### config.mk
export PLATFORM = asap7
export DESIGN_NAME = cordic_iter_ctrl
export DESIGN_NICKNAME = d
export VERILOG_FILES = /design/src/rtl/cordic_iter_ctrl.sv
export SDC_FILE = /design/constraint.sdc
export NUM_CORES = 1
export LEC_CHECK = 0
export BUFFER_PORTS_ARGS = -buffer_cell BUFx2_ASAP7_75t_R
export CAP_MARGIN = 10
export CORE_UTILIZATION = 53
export CORNER = BC
export CTS_CLUSTER_SIZE = 28
export DETAILED_ROUTE_END_ITERATION = 12
export PLACE_DENSITY_LB_ADDON = 0.08
export SLEW_MARGIN = 20
export SYNTH_ARGS = -nofsm -noshare
export SYNTH_HDL_FRONTEND = slang
export SYNTH_SLANG_ARGS = --single-unit
### constraint.sdc
# times in ps, capacitances in fF
create_clock -name clk -period 245 [get_ports clk]
set_input_delay 49 -clock clk [delete_from_list [all_inputs] [get_ports clk]]
set_output_delay 49 -clock clk [all_outputs]
set_load 5 [all_outputs]
### src/rtl/cordic_iter_ctrl.sv
// cordic_iter_ctrl: time-multiplexes one external, registered CORDIC iterator
// stage over ITER micro-rotations per operand.
//
// Ports:
//   clk, rst_n          clock, asynchronous active-low reset
//   in_valid/in_ready   operand handshake (in_z, in_x, in_y, in_quadrant)
//   out_valid/out_ready result handshake (out_z, out_x, out_y, out_quadrant)
//   it_z/x/y/quadrant   iterator stage inputs, it_i = shift index
//   it_*_o              iterator stage registered outputs (fed back)
//   busy                high while iterating or latching the result
//
// The iterator registers one micro-rotation every clock. Iteration 0 is fed
// from the hold registers, later iterations from the iterator's own outputs.
// After the last iteration one LATCH cycle copies the iterator outputs into
// the output registers, which are held in OUT until downstream accepts.

module cordic_iter_ctrl #(
  parameter int unsigned ITER = 20,
  parameter int unsigned ZW   = 25,
  parameter int unsigned XW   = 30
) (
  input  logic                 clk,
  input  logic                 rst_n,
  input  logic                 in_valid,
  output logic                 in_ready,
  input  logic signed [ZW-1:0] in_z,
  input  logic signed [XW-1:0] in_x,
  input  logic signed [XW-1:0] in_y,
  input  logic        [2:0]    in_quadrant,
  output logic                 out_valid,
  input  logic                 out_ready,
  output logic signed [ZW-1:0] out_z,
  output logic signed [XW-1:0] out_x,
  output logic signed [XW-1:0] out_y,
  output logic        [2:0]    out_quadrant,
  output logic signed [ZW-1:0] it_z,
  output logic signed [XW-1:0] it_x,
  output logic signed [XW-1:0] it_y,
  output logic        [2:0]    it_quadrant,
  output logic        [5:0]    it_i,
  input  logic signed [ZW-1:0] it_z_o,
  input  logic signed [XW-1:0] it_x_o,
  input  logic signed [XW-1:0] it_y_o,
  input  logic        [2:0]    it_quadrant_o,
  output logic                 busy
);

  localparam int unsigned CW = 6;
  localparam int unsigned QW = 3;
  localparam logic [CW-1:0] LAST_IT = CW'(ITER - 1);

  // Reject illegal iteration counts at elaboration.
  if (ITER < 1 || ITER > 63) begin : g_bad_iter
    $error("cordic_iter_ctrl: ITER must be in 1..63");
  end

  typedef enum logic [1:0] {
    S_IDLE  = 2'd0,
    S_RUN   = 2'd1,
    S_LATCH = 2'd2,
    S_OUT   = 2'd3
  } state_e;

  state_e                state_q, state_d;
  logic [CW-1:0]         cnt_q, cnt_d;
  logic                  rdy_en_q;
  logic signed [ZW-1:0]  hold_z_q, hold_z_d;
  logic signed [XW-1:0]  hold_x_q, hold_x_d;
  logic signed [XW-1:0]  hold_y_q, hold_y_d;
  logic        [QW-1:0]  hold_q_q, hold_q_d;
  logic signed [ZW-1:0]  out_z_q, out_z_d;
  logic signed [XW-1:0]  out_x_q, out_x_d;
  logic signed [XW-1:0]  out_y_q, out_y_d;
  logic        [QW-1:0]  out_q_q, out_q_d;
  logic                  out_valid_q, out_valid_d;
  logic                  busy_q, busy_d;
  logic                  accept;
  logic                  feedback;

  // Ready is held low until the first clock edge after reset release.
  assign in_ready = rdy_en_q & ((state_q == S_IDLE) |
                                ((state_q == S_OUT) & out_ready));
  assign accept   = in_valid & in_ready;

  // Iterations after the first take the iterator's own registered results.
  assign feedback    = (state_q == S_RUN) && (cnt_q != '0);
  assign it_z        = feedback ? it_z_o        : hold_z_q;
  assign it_x        = feedback ? it_x_o        : hold_x_q;
  assign it_y        = feedback ? it_y_o        : hold_y_q;
  assign it_quadrant = feedback ? it_quadrant_o : hold_q_q;
  assign it_i        = (state_q == S_RUN) ? cnt_q : '0;

  assign out_z        = out_z_q;
  assign out_x        = out_x_q;
  assign out_y        = out_y_q;
  assign out_quadrant = out_q_q;
  assign out_valid    = out_valid_q;
  assign busy         = busy_q;

  // Next-state, counter, capture and output-register logic.
  always_comb begin
    state_d  = state_q;
    cnt_d    = cnt_q;
    hold_z_d = hold_z_q;
    hold_x_d = hold_x_q;
    hold_y_d = hold_y_q;
    hold_q_d = hold_q_q;
    out_z_d  = out_z_q;
    out_x_d  = out_x_q;
    out_y_d  = out_y_q;
    out_q_d  = out_q_q;

    // Accept is only possible in IDLE or in OUT while the result is taken.
    if (accept) begin
      hold_z_d = in_z;
      hold_x_d = in_x;
      hold_y_d = in_y;
      hold_q_d = in_quadrant;
    end

    case (state_q)
      S_IDLE: begin
        if (accept) begin
          cnt_d   = '0;
          state_d = S_RUN;
        end
      end
      S_RUN: begin
        if (cnt_q == LAST_IT) begin
          cnt_d   = '0;
          state_d = S_LATCH;
        end else begin
          cnt_d = cnt_q + CW'(1);
        end
      end
      S_LATCH: begin
        out_z_d = it_z_o;
        out_x_d = it_x_o;
        out_y_d = it_y_o;
        out_q_d = it_quadrant_o;
        state_d = S_OUT;
      end
      S_OUT: begin
        if (out_ready) begin
          if (in_valid) begin
            cnt_d   = '0;
            state_d = S_RUN;
          end else begin
            state_d = S_IDLE;
          end
        end
      end
      default: begin
        state_d = S_IDLE;
      end
    endcase

    out_valid_d = (state_d == S_OUT);
    busy_d      = (state_d == S_RUN) || (state_d == S_LATCH);
  end

  // State and data registers; reset aborts any operation in flight.
  always_ff @(posedge clk or negedge rst_n) begin
    if (!rst_n) begin
      state_q     <= S_IDLE;
      cnt_q       <= '0;
      rdy_en_q    <= 1'b0;
      hold_z_q    <= '0;
      hold_x_q    <= '0;
      hold_y_q    <= '0;
      hold_q_q    <= '0;
      out_z_q     <= '0;
      out_x_q     <= '0;
      out_y_q     <= '0;
      out_q_q     <= '0;
      out_valid_q <= 1'b0;
      busy_q      <= 1'b0;
    end else begin
      state_q     <= state_d;
      cnt_q       <= cnt_d;
      rdy_en_q    <= 1'b1;
      hold_z_q    <= hold_z_d;
      hold_x_q    <= hold_x_d;
      hold_y_q    <= hold_y_d;
      hold_q_q    <= hold_q_d;
      out_z_q     <= out_z_d;
      out_x_q     <= out_x_d;
      out_y_q     <= out_y_d;
      out_q_q     <= out_q_d;
      out_valid_q <= out_valid_d;
      busy_q      <= busy_d;
    end
  end

endmodule

==> impl_metrics.py, run 1 <==
metrics = {
    "die": {
        "core_area_sq_um": 283,
        "die_area_sq_um": 358,
        "die_x_um": 18.9,
        "ioPinCount": 365,
        "row_count": 62,
        "die_y_um": 18.9,
        "initial_core_util_pct": 53.7,
    },
    "power": {
        "power_leakage_uw": 0.108,
        "p_total_uw": 9220,
        "power_density_nw_per_um2": 43700,
        "max-vdd-ir-drop_uv": 18700,
    },
    "route": {
        "viasPerCell": 6.51,
        "routedWlPerCell_um": 2.06,
        "drcViolationCount": 0,
        "wl_um": 3720,
        "ant_nets": 0,
        "drtIter0Drc": 233,
        "dr.pass1.iters": 4,
        "vias": 11752,
    },
    "worst_setup_path": {
        "required_ps": 196,
        "cp.arrival_ps": 249,
        "r2r_start": "state_q[0]",
        "setup.worst_path.start_class": "flip-flop",
        "timing.rr.end": "hold_y_q[15]",
        "crit_chain": "AND3x2, AO211x2, BUFx6f, BUFx12f, NAND2x1, OA21x2, BUFx6f",
        "startpoint": "cnt_q[2]",
        "end_kind": "primary output",
        "crit_path_top_delay_cell": "DFFASRHQNx1",
        "endpoint": "it_y[25]",
        "crit_fanout": 17,
        "r2r_cells": 6,
        "criticalPathCategory": "flip-flop to primary output",
        "cpMostUsedCell": "BUFx6f",
        "r2r_slack_ps": 17,
        "cp_slowest_stage_delay_ps": 44,
    },
    "synth": {
        "yosysWarnings": 1,
        "ys_async_sr_fraction_pct": 100,
        "syn_inst": 1031,
        "ys_types": 28,
        "synth-seq-cells": 187,
        "ys_seq_area_share_pct": 46.7,
        "syn_area_per_cell_sq_um": 0.147,
        "synth_ff_type": "DFFASRHQNx1",
        "netlist_area_sq_um": 152,
    },
    "sta": {
        "tns_ps": -4048,
        "fin_crit_sh_pct": 122,
        "slew_headroom_pct": 56.0,
        "fmax_ghz": 3.35,
        "hold_slack_ps": 1.63,
        "setup_violations": 88,
        "skew_ps": 4.89,
        "fin_crit_ps": 298,
        "rsz0062_at_grt": "yes",
        "worst_slew_pin_slew_ps": 141,
        "drv_slew": 0,
        "hold_viol": 0,
        "setup_slack_ps": -53.2,
    },
    "clock_network": {
        "h-tree-depth": 4,
        "cts-root-buf": "BUFx4",
        "max-clock-path-buffers": 2,
        "numCtsBuffers": 17,
        "cts.sinks": 187,
        "cts_tree": "done",
        "clk_latency_ps": 65,
        "path_clk_slew_ps": 17,
    },
    "layout": {
        "final_util_pct": 74.5,
        "antennaDiodeCount": 0,
        "layout.nets": 1849,
        "syn2layout_area_growth_pct": 38.7,
        "drive_above_1_share_pct": 49.4,
    },
    "grt": {
        "grt_pass1_wl_um": 5670,
        "grt_pass1_vias": 10904,
        "grt.total_usage_pct": 12.3,
        "grt_max_degree": 82,
        "grt_overflow": 0,
    },
    "placed_design": {
        "dpl.hpwl_um": 2660,
        "gp_congestion": 0.556,
        "io_buffer_count": 364,
    },
    "status": {
        "violations": "setup timing",
        "outcome": "finished, violations left",
    },
    "hold_path": {
        "hold_class": "primary input to asynchronous set/reset pin",
    },
    "flow_run": {
        "maxCapViolCount": 0,
    },
}
-- cell families after synthesis --
| group | share of synthesized area [%] |
|---|---|
| other cells | 0.0288 |
| xor+xnor | 0.106 |
| simple gates | 11.9 |
| compound gates | 31.9 |
| flops | 46.7 |
| buf+inv | 9.43 |
-- flip-flops by register name (all words and copies together) (netlist names) --
| signal | cells |
|---|---|
| out_x | 30 |
| out_quadrant | 3 |
| out_valid | 1 |
| out_z | 25 |
| cnt_q | 6 |
| rdy_en_q | 1 |
| out_y | 30 |
| state_q | 2 |
| busy | 1 |
| hold_q_q | 3 |
| hold_y_q | 30 |
| hold_x_q | 30 |
| hold_z_q | 25 |
-- cell type report --
| type | instances | area [sq um] |
|---|---|---|
| fill | 1364 | 72.2 |
| sequential | 187 | 70.9 |
| multi-input combinational | 575 | 67.4 |
| timing repair buffer | 511 | 46.7 |
| inverter | 188 | 8.30 |
| tie | 188 | 8.22 |
| clock buffer | 20 | 3.91 |
| tap | 124 | 3.62 |
| clock inverter | 10 | 1.60 |
| timing repair inverter | 1 | 0.0875 |
-- per-stage QoR --
step	std cells	cell area [sq um]	setup WS, ps
6_report	1804	211	-53.2
5_1_grt	1804	211	-61.2
4_1_cts	1801	209	-51.0
3_5_place_dp	1672	190	8.86
3_3_place_gp	1672	190	12.2
2_1_floorplan	1218	160	19.8
-- routing by layer --
| metal | vias to the layer above | wire length (um) | GRT usage [%] |
|---|---|---|---|
| M1 | 4410 | - | - |
| M6 | 0 | 0 | 0 |
| M4 | 232 | 422 | 4.05 |
| M2 | 6231 | 1290 | 27.9 |
| M3 | 877 | 1750 | 23.6 |
| M7 | - | 0 | 0 |
| M5 | 2 | 253 | 5.56 |
-- cells in the final DEF (no fill, tap or decap), types with 2 or more instances in the layout --
cell type,n
NOR2x1,91
BUFx3,27
BUFx10,16
NAND2x1,83
AND2x2,2
OR4x1,3
OAI21x1,3
INVx3,3
INVx5,3
OA21x2,177
INVx1,187
TIEHIx1,188
BUFx2,377
AND3x1,6
BUFx4,3
BUFx6f,92
AO211x2,90
NAND2x2,10
CKINVDCx5p33,2
AO21x1,93
BUFx4f,2
INVx4,2
DFFASRHQNx1,187
AND2x4,2
BUFx12f,11
BUFx12,3
-- what timing repair did --
| action | CTS | global route |
|---|---|---|
| cloned | 3 | 3 |
| setup endpoints to repair | 95 | 138 |
| pin swaps | 3 | 2 |
| setup buffers | 7 | 1 |
| gates resized for setup | 204 | 66 |
| hold buffers | 89 | 0 |
| hold endpoints to repair | 92 | 0 |
-- Yosys cell counts (all sizes together) (2+ instances only) --
library cell,instances,share of area (%)
DFFASRHQN,187,47
AO21,93,5.4
NAND2,93,5.4
OAI21,3,0.23
AND2,4,0.23
BUF,80,4.0
INV,188,5.4
OR4,3,0.20
AND3,7,0.40
OR3,2,0.12
OA21,177,12
AO211,90,14
NOR2,91,5.2
-- how the worst min path moves through the flow --
stage               depth (start not counted)  slack [ps]           end     start
floorplan                                   0          32          busy     rst_n
global placement                            2          51      cnt_q[4]  cnt_q[4]
detailed placement                          2          51      cnt_q[4]  cnt_q[4]
CTS                                         3           3   hold_z_q[6]   in_z[6]
global route                                3         0.8  hold_x_q[16]  in_x[16]
finish                                      2           2  hold_x_q[14]     rst_n
-- critical path, delay by kind of cell (launching register included) --
family	cells	cell delay, ps
AO/OA/AOI/OAI	2	44
buffers and inverters	3	50
flip-flops	1	44
AND/OR/NAND/NOR	2	32
-- power breakdown --
part           switching, uW  internal [uW]  leakage, uW  total, uW
clock                    453            475      0.00447        928
combinational           2940           2850       0.0813       5790
sequential               461           2030       0.0222       2490
total                   3860           5360        0.108       9220
Note: power is estimated with default switching activity, not from simulation.
==> run 2, diff against run 1 <==
ABC_AREA = 1   (was not set)
CORE_UTILIZATION = 52   (was 53)
==> impl_metrics.py, run 2 <==
metrics = {
    "synth": {
        "synth_top_area_share_pct": 53.0,
        "syn_inst": 938,
        "synth-seq-cells": 187,
        "ys_types": 21,
        "synth_ff_type": "DFFASRHQNx1",
        "ys_seq_area_share_pct": 53.0,
        "netlist_area_sq_um": 134,
        "ys_async_sr_fraction_pct": 100,
        "yosysWarnings": 1,
        "synthTopCellsByCount": "DFFASRHQNx1 (187), AO21x1 (180), NAND2x1 (102)",
        "synth_top_area_cell": "DFFASRHQNx1",
        "synth_area_leaders": "DFFASRHQNx1 (53%), AO21x1 (12%), OA21x2 (6.8%), NAND2x1 (6.7%), AND3x1 (6.3%)",
        "yosysMostFrequentCell": "DFFASRHQNx1",
        "syn_area_per_cell_sq_um": 0.143,
    },
    "power": {
        "clkPwrFrac_pct": 12.4,
        "power_density_nw_per_um2": 42500,
        "intPower_uw": 4460,
        "power_frac_comb_pct": 61.3,
        "p_sw_share_pct": 44.6,
        "p_total_uw": 8050,
        "max-vdd-ir-drop_uv": 17800,
        "switching_power_uw": 3590,
        "power_leakage_uw": 0.0949,
        "seqPwrFrac_pct": 26.3,
    },
    "sta": {
        "fin_crit_sh_pct": 122,
        "setup_violations": 89,
        "fin_crit_ps": 300,
        "rsz0062_at_grt": "yes",
        "hold_viol": 0,
        "skew_ps": 4.18,
        "drv_slew": 0,
        "worst_slew_pin_slew_ps": 133,
        "fmax_ghz": 3.33,
        "slew_headroom_pct": 58.5,
        "setup_slack_ps": -55.1,
        "hold_slack_ps": 3.50,
    },
    "route": {
        "drcViolationCount": 0,
        "vias": 11229,
        "viasPerCell": 6.51,
        "drtIter0Drc": 268,
        "routedWlPerCell_um": 2.02,
        "dr.pass1.iters": 4,
        "ant_nets": 0,
        "wl_um": 3490,
    },
    "worst_setup_path": {
        "r2r_start": "state_q[1]",
        "cp.arrival_ps": 251,
        "startpoint": "state_q[1]",
        "end_kind": "primary output",
        "setup.worst_path.start_class": "flip-flop",
        "criticalPathCategory": "flip-flop to primary output",
        "crit_fanout": 19,
        "required_ps": 196,
    },
    "grt": {
        "grt_pass1_wl_um": 5270,
        "grt.total_usage_pct": 12.7,
        "grt_max_degree": 91,
        "grt_pass1_vias": 10360,
        "grt_overflow": 0,
    },
    "die": {
        "die_y_um": 18.0,
        "initial_core_util_pct": 52.5,
        "die_area_sq_um": 325,
        "row_count": 59,
        "die_x_um": 18.0,
        "ioPinCount": 365,
        "core_area_sq_um": 255,
    },
    "clock_network": {
        "numCtsBuffers": 17,
        "cts-root-buf": "BUFx4",
        "cts.sinks": 187,
        "h-tree-depth": 4,
        "max-clock-path-buffers": 2,
        "cts_tree": "done",
        "clk_latency_ps": 64,
        "path_clk_slew_ps": 21,
    },
    "placed_design": {
        "gp_congestion": 0.555,
        "io_buffer_count": 364,
        "dpl.hpwl_um": 2530,
        "pre_cts_ws_ps": 6.97,
        "placed_area_sq_um": 171,
    },
    "hold_path": {
        "min_from": "it_z_o[16]",
        "hold_class": "primary input to flip-flop",
    },
    "layout": {
        "syn2layout_area_growth_pct": 41.6,
        "layout_commonest_cell": "BUFx2",
        "finalInstanceArea_sq_um": 189,
        "layout_common_cells": "BUFx2 (390), TIEHIx1 (188), DFFASRHQNx1 (187)",
        "antennaDiodeCount": 0,
        "layout.nets": 1774,
        "fill_cells": 1357,
        "final_util_pct": 74.4,
        "drive_above_1_share_pct": 40.9,
    },
    "flow_run": {
        "maxCapViolCount": 0,
    },
    "status": {
        "violations": "setup timing",
        "outcome": "finished, violations left",
    },
}
run 2: cell count changes in the layout (fill, tap and decap cells not counted), sizes merged, moves of 7 or more:
cell   before  now
NAND2      93  103
OA21      177   89
INV       196  107
AND3        7   96
AO21       93  180
BUF       531  538
AO211      90    0
run 2: critical path: stages (launching register included):
cell and delay [ps]:
DFFASRHQNx1 46, INVx2 10, NOR2x2 10, INVx2 7, AOI21x1 15, BUFx6f 20, BUFx12f 18, NOR2x1 11
AO21x1 17, BUFx3 17
run 2: final timing paths:
| path | cells past startpoint | end | slack [ps] |
|---|---|---|---|
| max in group asynchronous | 4 | out_valid | 140 |
| setup / recovery | 9 | it_y[20] | -55 |
| setup reg to reg | 6 | out_x[15] | 3 |
| hold / removal | 3 | out_z[16] | 3 |
| min in group asynchronous | 3 | hold_x_q[11] | 12 |
| hold reg to reg | 2 | out_x[14] | 48 |
run 2: repair_timing:
action,CTS,global route
resized for setup,88,15
setup buffers,11,8
hold buffers,89,1
hold endpoints to repair,98,2
pin swaps,3,5
setup endpoints to repair,95,125
cloned,3,1
run 2: power by group through the flow:
stage | Clock (uW) | Sequential, uW | Combinational (uW)
2_1_floorplan | 0 | 2110 | 3380
3_3_place_gp | 0 | 2130 | 4490
3_5_place_dp | 0 | 2130 | 4510
4_1_cts | 1000 | 2120 | 4890
5_1_grt | 1040 | 2140 | 5100
6_report | 999 | 2120 | 4930
run 2: final cells by class:
type	count	area (sq um)	area share, %
clock buffers	20	4.01	2.12
repair buffers	518	41.9	22.1
inverters	102	4.52	2.39
multi-input cells	580	53.5	28.3
well taps	118	3.44	1.82
tie cells	188	8.22	4.34
flip-flops and latches	187	70.9	37.4
clock inverters	12	2.86	1.51
run 2: layer usage:
layer | vias to the layer above | wire [um] | GRT usage [%]
M7 | - | 0 | 0
M6 | 0 | 0 | 0
M5 | 0 | 195 | 4.36
M4 | 228 | 522 | 5.66
M3 | 955 | 1640 | 24.6
M2 | 5884 | 1130 | 28.1
M1 | 4162 | - | -
run 2: logic make-up after synthesis:
group                     synth area share, %
DFF                                      53.0
and+or+nand+nor                          19.6
xor gates and xnor gates                0.120
other                                  0.0327
buffers and inverters                    7.35
AOI/OAI and AO/OA                        19.9
run 2: stage by stage:
step	instances	TNS [ps]
4_1_cts	1717	-4283
5_1_grt	1725	-5499
3_5_place_dp	1582	0
6_report	1725	-4347
3_3_place_gp	1582	0
2_1_floorplan	1125	0
